`config.mk`:
```
export PLATFORM = asap7
export DESIGN_NAME = sprite_port_mailbox
export DESIGN_NICKNAME = d
export VERILOG_FILES = /design/src/rtl/sprite_port_mailbox.sv
export SDC_FILE = /design/constraint.sdc
export NUM_CORES = 2
export LEC_CHECK = 0
export BUFFER_PORTS_ARGS = -buffer_cell BUFx2_ASAP7_75t_R
export CORE_UTILIZATION = 49
export CORNER = TC
export CTS_CLUSTER_SIZE = 40
export DETAILED_ROUTE_END_ITERATION = 6
export HOLD_SLACK_MARGIN = 15.0
export PLACE_DENSITY = 0.78
export SLEW_MARGIN = 20
export SYNTH_ARGS = -nofsm -noshare
export SYNTH_HDL_FRONTEND = slang
export SYNTH_SLANG_ARGS = --single-unit
```
`constraint.sdc`:
```
# times in ps, capacitances in fF
create_clock -name clk -period 240 [get_ports clk]
set_input_delay 12 -clock clk [delete_from_list [all_inputs] [get_ports clk]]
set_output_delay 12 -clock clk [all_outputs]
set_load 1 [all_outputs]
```
`src/rtl/sprite_port_mailbox.sv`:
```
// HW/SW mailbox for sprite words. A captured word set is double-buffered and
// committed to the frame displayer atomically on a frame boundary.
module sprite_port_mailbox #(
    parameter int NUM_PORTS   = 16,
    parameter int PORT_WIDTH  = 32,
    parameter int STALE_WIDTH = 8
) (
    input  logic                            clk,
    input  logic                            reset,
    input  logic [NUM_PORTS*PORT_WIDTH-1:0] to_hw_port,
    input  logic [1:0]                      to_hw_sig,
    input  logic                            frame_start,
    output logic [1:0]                      to_sw_sig,
    output logic [NUM_PORTS*PORT_WIDTH-1:0] port_out,
    output logic                            commit_pulse,
    output logic [STALE_WIDTH-1:0]          stale_frames
);
    localparam int BANK_WIDTH = NUM_PORTS * PORT_WIDTH;

    localparam logic [1:0] CMD_IDLE     = 2'b00;
    localparam logic [1:0] CMD_REQUEST  = 2'b01;
    localparam logic [1:0] CMD_RESERVED = 2'b10;
    localparam logic [1:0] CMD_ABORT    = 2'b11;

    localparam logic [1:0] STS_IDLE      = 2'b00;
    localparam logic [1:0] STS_CAPTURED  = 2'b01;
    localparam logic [1:0] STS_COMMITTED = 2'b10;

    typedef enum logic [1:0] {
        ST_IDLE,
        ST_PENDING,
        ST_DONE
    } state_t;

    state_t                  state;
    state_t                  next_state;
    logic                    capture;
    logic                    commit;
    logic [1:0]              next_sw_sig;
    logic [BANK_WIDTH-1:0]   shadow;

    always_comb begin
        // NOTE: every signal gets a default before the case so no path infers a latch.
        next_state = state;
        capture    = 1'b0;
        commit     = 1'b0;
        case (state)
            ST_IDLE: begin
                if (to_hw_sig == CMD_REQUEST) begin
                    capture    = 1'b1;
                    next_state = ST_PENDING;
                end
            end
            ST_PENDING: begin
                // Abort beats a coincident frame_start; the reserved code freezes the handshake.
                if (to_hw_sig == CMD_ABORT) begin
                    next_state = ST_IDLE;
                end else if (frame_start && (to_hw_sig != CMD_RESERVED)) begin
                    commit     = 1'b1;
                    next_state = ST_DONE;
                end
            end
            ST_DONE: begin
                if ((to_hw_sig == CMD_IDLE) || (to_hw_sig == CMD_ABORT)) begin
                    next_state = ST_IDLE;
                end
            end
            default: next_state = ST_IDLE;
        endcase
    end

    always_comb begin
        next_sw_sig = STS_IDLE;
        case (next_state)
            ST_PENDING: next_sw_sig = STS_CAPTURED;
            ST_DONE:    next_sw_sig = STS_COMMITTED;
            default:    next_sw_sig = STS_IDLE;
        endcase
    end

    always_ff @(posedge clk) begin
        // NOTE: sequential state uses non-blocking assignments so every flop samples pre-edge values.
        if (reset) begin
            state        <= ST_IDLE;
            to_sw_sig    <= STS_IDLE;
            commit_pulse <= 1'b0;
            stale_frames <= '0;
            // NOTE: both banks are cleared because the displayer must see zeros out of reset.
            shadow       <= '0;
            port_out     <= '0;
        end else begin
            state        <= next_state;
            to_sw_sig    <= next_sw_sig;
            commit_pulse <= commit;
            if (capture) begin
                shadow <= to_hw_port;
            end
            if (commit) begin
                port_out <= shadow;
            end
            if (commit) begin
                stale_frames <= '0;
            end else if (frame_start && !(&stale_frames)) begin
                stale_frames <= stale_frames + STALE_WIDTH'(1);
            end
        end
    end

endmodule

```
`asap7_excerpts/config.mk`:
```
# From asap7/config.mk (excerpt)
# The design's config.mk overrides what is set with ?=.
export DONT_USE_CELLS          = *x1p*_ASAP7* *xp*_ASAP7*
export DONT_USE_CELLS          += SDF* ICG*
export IO_PLACER_H             ?= M4
export IO_PLACER_V             ?= M5
export MIN_ROUTING_LAYER       ?= M2
export MIN_CLK_ROUTING_LAYER   ?= M4
export MAX_ROUTING_LAYER       ?= M7
```
`asap7_excerpts/tech.lef`:
```
# From asap7/lef/asap7_tech_1x_201209.lef (excerpt)
LAYER M2
  TYPE ROUTING ;
  DIRECTION HORIZONTAL ;
  WIDTH 0.018 ;
  PITCH 0.045 0.036 ;
END M2
LAYER M3
  TYPE ROUTING ;
  DIRECTION VERTICAL ;
  PITCH 0.036 ;
  WIDTH 0.018 ;
END M3
LAYER M4
  TYPE ROUTING ;
  DIRECTION HORIZONTAL ;
  PITCH 0.048 ;
  WIDTH 0.024 ;
END M4
LAYER M5
  TYPE ROUTING ;
  DIRECTION VERTICAL ;
  PITCH 0.048 ;
  WIDTH 0.024 ;
END M5
LAYER M6
  TYPE ROUTING ;
  DIRECTION HORIZONTAL ;
  PITCH 0.064 ;
  WIDTH 0.032 ;
END M6
LAYER M7
  TYPE ROUTING ;
  DIRECTION VERTICAL ;
  PITCH 0.064 ;
  WIDTH 0.032 ;
  TYPE ROUTING ;
  DIRECTION VERTICAL ;
END M7
# From asap7/lef/asap7sc7p5t_28_R_1x_220121a.lef (excerpt)
SITE asap7sc7p5t
  CLASS CORE ;
  SIZE 0.054 BY 0.270 ;
END asap7sc7p5t
```
`asap7_excerpts/setRC.tcl`:
```
# From asap7/setRC.tcl (excerpt)
# kohm/um and fF/um, for estimates until the routed wires are extracted.
set_layer_rc -layer M2 -resistance 4.62311E-02 -capacitance 1.84542E-01
set_layer_rc -layer M3 -resistance 3.63251E-02 -capacitance 1.53955E-01
set_layer_rc -layer M4 -resistance 2.03083E-02 -capacitance 1.89434E-01
set_layer_rc -layer M5 -resistance 1.93005E-02 -capacitance 1.71593E-01
set_layer_rc -layer M6 -resistance 1.18619E-02 -capacitance 1.76146E-01
set_layer_rc -layer M7 -resistance 1.25311E-02 -capacitance 1.47030E-01
set_wire_rc -signal -resistance 3.23151E-02 -capacitance 1.73323E-01
set_wire_rc -clock -resistance 5.13971E-02 -capacitance 1.44549E-01
```
`asap7_excerpts/cells.lib`:
```
/* Parts of the Liberty data used for synthesis and timing (excerpt, values as in the source). It
   holds, for a selection of cell families, the type with the most instances after synthesis. Some
   cells of the worst setup path after synthesis are included. Delay tables are given for some arcs
   of that path. The other tables are samples, cut to their first index points. All files have the
   units and conditions of the first. Everything else is left out. */
/* asap7/lib/NLDM/asap7sc7p5t_INVBUF_RVT_TT_nldm_220122.lib.gz */
library (asap7sc7p5t_INVBUF_RVT_TT_nldm_211120) {
  delay_model : table_lookup;
  capacitive_load_unit (1,ff);
  leakage_power_unit : "1pW";
  time_unit : "1ps";
  voltage_unit : "1V";
  nom_temperature : 25;
  nom_voltage : 0.7;
  operating_conditions (PVT_0P7V_25C) {
    process : 1;
    temperature : 25;
    voltage : 0.7;
  }
  lu_table_template (delay_template_7x7_x1) {
    variable_1 : input_net_transition;
    variable_2 : total_output_net_capacitance;
  }
  cell (BUFx2_ASAP7_75t_R) {
    area : 0.0729;
    leakage_power () {
      value : 136.426;
    }
    pin (Y) {
      direction : output;
      function : "A";
      timing () {
        related_pin : "A";
        timing_sense : positive_unate;
        timing_type : combinational;
        cell_fall (delay_template_7x7_x1) {
          index_1 ("5, 10, 20, 40, 80, 160, 320");
          index_2 ("1.44, 2.88, 5.76, 11.52, 23.04, 46.08, 92.16");
          values ( \
            "18.469, 21.5177, 26.7805, 36.4587, 55.2937, 92.8053, 167.651", \
            "20.1543, 23.2247, 28.4881, 38.1668, 57.0363, 94.5265, 169.396", \
            "23.8343, 26.8191, 32.0155, 41.7962, 60.6564, 98.2173, 173.081", \
            "30.2713, 33.4216, 38.7057, 48.4234, 67.1997, 104.667, 179.54", \
            "39.1506, 42.5447, 48.1008, 57.9234, 76.8625, 114.324, 189.127", \
            "51.4428, 55.2048, 61.1634, 71.2342, 90.1515, 127.804, 202.553", \
            "67.8243, 72.1925, 78.8022, 89.4095, 108.375, 145.638, 220.33" \
          );
        }
      }
    }
    pin (A) {
      direction : input;
      capacitance : 0.534279;
    }
  }
  cell (INVx1_ASAP7_75t_R) {
    area : 0.04374;
    leakage_power () {
      value : 51.1588;
    }
    pin (Y) {
      direction : output;
      function : "!A";
      timing () {
        related_pin : "A";
        timing_sense : negative_unate;
        timing_type : combinational;
        cell_fall (delay_template_7x7_x1) {
          index_1 ("5, 10, 20, 40, 80, 160, 320");
          index_2 ("0.72, 1.44, 2.88, 5.76, 11.52, 23.04, 46.08");
          values ( \
            "6.00518, 8.39622, 13.0781, 22.4237, 41.1426, 78.379, 153.031", \
            "7.71302, 10.1596, 14.8368, 24.1492, 42.761, 80.0613, 154.617", \
            "10.1061, 13.3743, 18.4017, 27.697, 46.399, 83.5346, 158.105", \
            "13.269, 17.8226, 24.5832, 35.049, 53.655, 90.7296, 165.181", \
            "17.3575, 23.7179, 33.1966, 47.1425, 68.0362, 105.158, 179.514", \
            "22.5185, 31.2389, 44.3655, 63.7283, 92.1292, 134.491, 208.906", \
            "28.6074, 40.4989, 58.5851, 85.3283, 124.678, 182.428, 267.697" \
          );
        }
      }
    }
    pin (A) {
      direction : input;
      capacitance : 0.619928;
    }
  }
}
/* asap7/lib/NLDM/asap7sc7p5t_OA_RVT_TT_nldm_211120.lib.gz */
library (asap7sc7p5t_OA_RVT_TT_nldm_211120) {
  cell (OA211x2_ASAP7_75t_R) {
    area : 0.11664;
    leakage_power () {
      value : 158.446;
    }
    pin (Y) {
      direction : output;
      function : "(A1 * B * C) + (A2 * B * C)";
    }
    pin (A1) {
      direction : input;
      capacitance : 0.488092;
    }
    pin (A2) {
      direction : input;
      capacitance : 0.516908;
    }
    pin (B) {
      direction : input;
      capacitance : 0.393812;
    }
    pin (C) {
      direction : input;
      capacitance : 0.404454;
    }
  }
}
/* asap7/lib/NLDM/asap7sc7p5t_SEQ_RVT_TT_nldm_220123.lib */
library (asap7sc7p5t_SEQ_RVT_TT_nldm_220123) {
  power_lut_template (passive_power_template_7x1) {
    variable_1 : input_transition_time;
  }
  cell (DFFHQNx1_ASAP7_75t_R) {
    area : 0.2916;
    leakage_power () {
      value : 229.737;
    }
    pin (QN) {
      direction : output;
      function : "IQN";
    }
    pin (CLK) {
      direction : input;
      capacitance : 0.474736;
      internal_power () {
        when : "(!D * !QN)";
        fall_power (passive_power_template_7x1) {
          index_1 ("5, 10, 20");
          values ( \
            "0.573837, 0.570405, 0.564506" \
          );
        }
      }
    }
    pin (D) {
      direction : input;
      capacitance : 0.558822;
    }
    ff (IQN,IQNN) {
      clocked_on : "CLK";
      next_state : "!D";
    }
  }
}
/* asap7/lib/NLDM/asap7sc7p5t_SIMPLE_RVT_TT_nldm_211120.lib.gz */
library (asap7sc7p5t_SIMPLE_RVT_TT_nldm_211120) {
  cell (NAND2x1_ASAP7_75t_R) {
    area : 0.08748;
    leakage_power () {
      value : 91.2355;
    }
    pin (Y) {
      direction : output;
      function : "(!A) + (!B)";
    }
    pin (A) {
      direction : input;
      capacitance : 0.990183;
    }
    pin (B) {
      direction : input;
      capacitance : 0.990331;
    }
  }
}
```
; ---- Word-level counts from Yosys, hierarchy flattened
; Cells that the tools add are included.
[totals]
regBits = 1037
out_inout_bits = 523
inputBits = 517
[op_classes]
eq_ne = 7
mux = 11
add_sub_neg = 1
reduce_logical = 8
[op_table]
columns = cell, count
row1 = $add 8x1->8 const B, 1
row2 = $mux 2, 4
row3 = $reduce_and 8->1, 1
row4 = $eq 2x1->1 const B, 3
row5 = $eq 2x2->1 const B, 3
row6 = $pmux 2 s3, 1
row7 = $mux 1, 5
row8 = $logic_not 2->1, 2
row9 = $pmux 2 s2, 1
row10 = $logic_and 1x1->1, 2
row11 = $ne 2x2->1 const B, 1
row12 = $reduce_or 2->1, 1
row13 = $logic_not 1->1, 1
row14 = $logic_or 1x1->1, 1

; ---- Longest topological paths before layout
[depth]
word_depth = 7
mapped_depth = 7
mapped_depth_nobuf = 4

; ---- Worst setup path before layout
; No wires, ideal clock.
[synth_path]
path_type = reg2reg
start = register state[1]
end = register shadow[100]
arrival_ps = 236.8
t_required_ps = 219.9
path_slack_ps = -16.9
path_stages_with_launch = 8
path_cell_list = DFFHQNx1 INVx1 OR4x1 BUFx3 BUFx3 BUFx2 NAND2x1 OA211x2
[synth_between]
elab_chain_len = 2
[synth_lines]
columns = item, line_no
row1 = "start, declared", 35  ; state_t state;
row2 = "start signal, assigned", 92  ; state <= next_state;
row3 = $logic_not 2->1, 47  ; case (state)
row4 = $mux 1, 47
row5 = "end signal, assigned", 96  ; shadow <= to_hw_port;
row6 = "end, declared", 40  ; logic [BANK_WIDTH-1:0] shadow;
; Every way passes these cells.
; A chain may end at the register's enable or synchronous reset.

; ---- Final worst setup path
[layout_path]
start = register state[0]
end = register shadow[292]
; The elaborated chain is that of the path after synthesis.

; ---- The excerpt's cells in the synthesized netlist
[synth_cell_usage]
columns = cell, count, area_um2
row1 = DFFHQNx1, 1037, 302.389
row2 = INVx1, 529, 23.138
row3 = OA211x2, 517, 60.303
row4 = NAND2x1, 516, 45.140
row5 = BUFx2, 124, 9.040
row6 = types not in the excerpt (19), 701, 98.838
row7 = all cells, 3424, 538.848

; ---- Worst setup path after synthesis, arc by arc
; No wires, ideal clock.
[synth_launch]
path_type = reg2reg
launch_clk_at_ps = 0.0
[synth_arcs]
columns = cell, pins, edges, input_transition_ps, fanout, load_cap_fF, arc_delay_ps, out_arrival_ps
row1 = DFFHQNx1, CLK->QN, rise->rise, 0.0, 4, 2.40, 55.3, 55.3
row2 = INVx1, A->Y, rise->fall, 33.0, 3, 1.77, 17.7, 73.0
row3 = OR4x1, A->Y, fall->fall, 19.7, 1, 0.63, 34.3, 107.3
row4 = BUFx3, A->Y, fall->fall, 13.4, 7, 4.59, 24.0, 131.3
row5 = BUFx3, A->Y, fall->fall, 15.0, 10, 5.34, 25.6, 156.9
row6 = BUFx2, A->Y, fall->fall, 16.6, 10, 9.90, 37.8, 194.8
row7 = NAND2x1, B->Y, fall->rise, 37.2, 1, 0.39, 15.1, 209.8
row8 = OA211x2, B->Y, rise->rise, 15.7, 1, 0.56, 27.0, 236.8
[synth_capture]
arrival_ps = 236.8
t_required_ps = 219.9
path_slack_ps = -16.9

==> flow_summary.toml <==
[worst_hold_path]
worstHoldEndpoint = "shadow[485]"
hold_path.class = "in2reg"
worst_hold_path.num_cells = 4
hp-start = "to_hw_port[485]"

[place]
place.port_buffers = 1039
gpl.final_weighted_congestion = 0.607
place_hpwl_um = 10300
post-place-cells = 4637

[detailed_routing]
drt_iter0_drc = 1248
routed_wl_um = 20300
drcViolationCount = 0
drt-vias-per-instance = 7.56
wl_per_cell_um = 2.97
first_pass_iters = 6
final_antenna_net_count = 0
dr_total_vias = 51700

[synthesis]
yosys-top-cells-count = "DFFHQNx1 (1037), INVx1 (529), OA211x2 (517)"
synth_top_area_share_pct = 56.1
synth_sequential_area_ratio_pct = 56.1
total_of_flip_flops_plus_latches_after_synthesis = 1037
synth-main-ff-cell = "DFFHQNx1"
mappedNetlistArea_um2 = 539
most_area_consuming_cells_after_synthesis = "DFFHQNx1 (56%), OAI22x1 (14%), OA211x2 (11%)"
synth_most_common_cell = "DFFHQNx1"
synth_nets = 3941
synthesis.instances = 3424
synth-async-reset-ratio_pct = 0
synthDominantAreaCellType = "DFFHQNx1"
synthDistinctLibCells = 24
yosys_warning_total = 1
synth_area_per_cell_um2 = 0.157

[status]
failed_checks = "hold timing, setup timing"
status = "finished with violations"

[worst_setup_path]
cp_cell_sequence = "INVx1 > OR4x2 > BUFx10 > BUFx12f > NAND2x1 > OA211x2"
r2r_end = "shadow[292]"
worst-endpoint-required_ps = 329
reg2reg_setup_slack_ps = -55
reg2regPathDepth = 6
timing.critical_path.max_delay_family = "buffers and inverters"
critical_path_maximum_fanout = 33
critPathBufInv = 3
critical_path.max_stage_delay_ps = 56
endpoint_kind_of_the_worst_setup_timing_path = "flip-flop"
critical-path-slowest-cell = "DFFHQNx1"
worstSetupPathType = "reg2reg"
critical_path.reg2reg.startpoint = "state[0]"
critPathLaunchType = "flip-flop"
worstPathArrival_ps = 384

[layout]
multi_input_area_um2 = 183
finalNetCount = 7013
antenna-diode-count = 0
post-route-util_pct = 73.1
synthToLayoutAreaGrowth_pct = 47.9
layout.cells.non_filler = 6844
final-seq-area_um2 = 302
layout.filler_cells = 2899
post_route_cells_drive_above_1_share_pct = 60.1

[global_routing]
track_usage_pct = 14.0
grt.busiest_layer = "M2"
globalRoutem3Util_pct = 27.4
grt_start_max_net_pins = 80
first_global_vias = 39200
overflow = 0
grt_pass1_wl_um = 22100
gr-usage-m4_pct = 6.61
globalRoutem2Util_pct = 30.4

[job]
cap_viol_max_count = 0

[die]
area_of_the_placeable_core_mm2 = 0.00109
initial_core_util_pct = 49.4
floorplan.io_pins = 1040
num_rows = 122
die_outline_area_mm2 = 0.00124
die-width_um = 35.2
die_y_um = 35.2

[clock_tree]
cts-root-to-sink-buffers = 3
clk_latency_ps = 109
cts.root.buffer_cell = "BUFx8"
clkTransAtPathRegs_ps = 18
htree_levels = 2
cts_inserted_buffers = 52
cts_num_sinks = 1037
cts_tree = "done"

[sta]
worst_clock_skew_ps = 12.8
maxSlewViolCount = 0
worst_slack_ps = -55.4
achievable-frequency_ghz = 3.38
timing.final.hold_violations = 251
final.hold.worst_slack_ps = -32.1
finalSetupViolCount = 1028
worst-slew-pin-transition_ps = 163
unrepaired_setup_endpoints_after_global_routing = "true"
timing.final.crit_period_ps = 295
slew-limit-headroom_pct = 48.9
post-route-period-util_pct = 123

[power_and_ir_drop]
p_per_area_mw_per_mm2 = 13800
power.ir.vdd_worst_v = 0.00922
total_power_w = 0.0110
leakagePower_nw = 742
layout by cell type, fill, tap and decap left out, types with 2 or more instances in the layout:
| cell type | instances |
|---|---|
| BUFx3 | 50 |
| INVx3 | 10 |
| INVx1 | 528 |
| BUFx2 | 3136 |
| OA211x2 | 517 |
| OAI22x1 | 512 |
| NOR2x1 | 2 |
| BUFx12f | 23 |
| BUFx4f | 14 |
| INVx8 | 2 |
| OR4x1 | 3 |
| BUFx6f | 68 |
| AND4x1 | 2 |
| AOI21x1 | 3 |
| DFFHQNx1 | 1037 |
| BUFx16f | 58 |
| BUFx8 | 9 |
| XNOR2x2 | 2 |
| NAND2x1 | 515 |
| INVx5 | 2 |
| AND2x2 | 2 |
| OR3x1 | 5 |
| BUFx24 | 7 |
| BUFx10 | 18 |
routing by layer:
metal / share of wire [%] / routed length (um)
M2: 27 / 5410
M3: 49 / 9990
M4: 17 / 3360
M5: 7.5 / 1520
M6: 0.084 / 17
M7: 0.094 / 19
where the power goes:
group	internal (W)	switching [W]	total (W)
clock	0.00183	0.00184	0.00367
sequential	0.00540	0.000224	0.00562
combinational	0.000952	0.000714	0.00167
through the flow:
stage          worst slack (ps)  setup TNS (ps)  cell area [um^2]
2_1_floorplan             -10.6           -6345               540
3_3_place_gp              -41.8          -27023               614
3_5_place_dp              -42.1          -26956               614
4_1_cts                   -41.1          -30633               708
5_1_grt                   -62.4          -45078               797
6_report                  -55.4          -37196               797
cell families after synthesis:
group	Yosys count	synth area share [%]
flip-flops	1037	56.1
AO/OA/AOI/OAI	1036	25.2
XOR/XNOR	2	0.0595
AND/OR/NAND/NOR	534	8.69
buffers and inverters	815	9.92
tightest hold or removal path, delay by kind of cell:
| family | cells | cell delay [ps] |
|---|---|---|
| compound gates | 1 | 30 |
| buf+inv | 3 | 49 |
registers in the layout, summed over array words and instances, names as in the netlist:
register / cells
shadow: 512
commit_pulse: 1
port_out: 512
state: 2
to_sw_sig: 2
stale_frames: 8
how the worst max path moves through the flow:
stage | end | start | cells after the start | slack [ps]
2_1_floorplan | shadow[100] | state[1] | 7 | -11
3_3_place_gp | shadow[157] | state[0] | 6 | -42
3_5_place_dp | shadow[8] | state[0] | 6 | -42
4_1_cts | shadow[359] | state[0] | 6 | -41
5_1_grt | shadow[169] | state[0] | 6 | -62
6_report | shadow[292] | state[0] | 6 | -55
final cells by class:
type	instances	share of cell area, %
Tap cell	306	1.12
Multi-Input combinational cell	1572	23.0
Clock inverter	16	0.220
Timing Repair Buffer	3303	32.2
Clock buffer	80	2.59
Sequential cell	1037	37.9
Inverter	530	2.92
timing repair:
| action | CTS | global route |
|---|---|---|
| hold endpoints to repair | 873 | 526 |
| gates cloned | 3 | 15 |
| setup buffers | 0 | 2 |
| setup endpoints to repair | 1029 | 1037 |
| hold buffers | 948 | 1144 |
| pin swaps | 0 | 2 |
| gates resized for setup | 44 | 50 |
(Power assumes the default switching activity.)
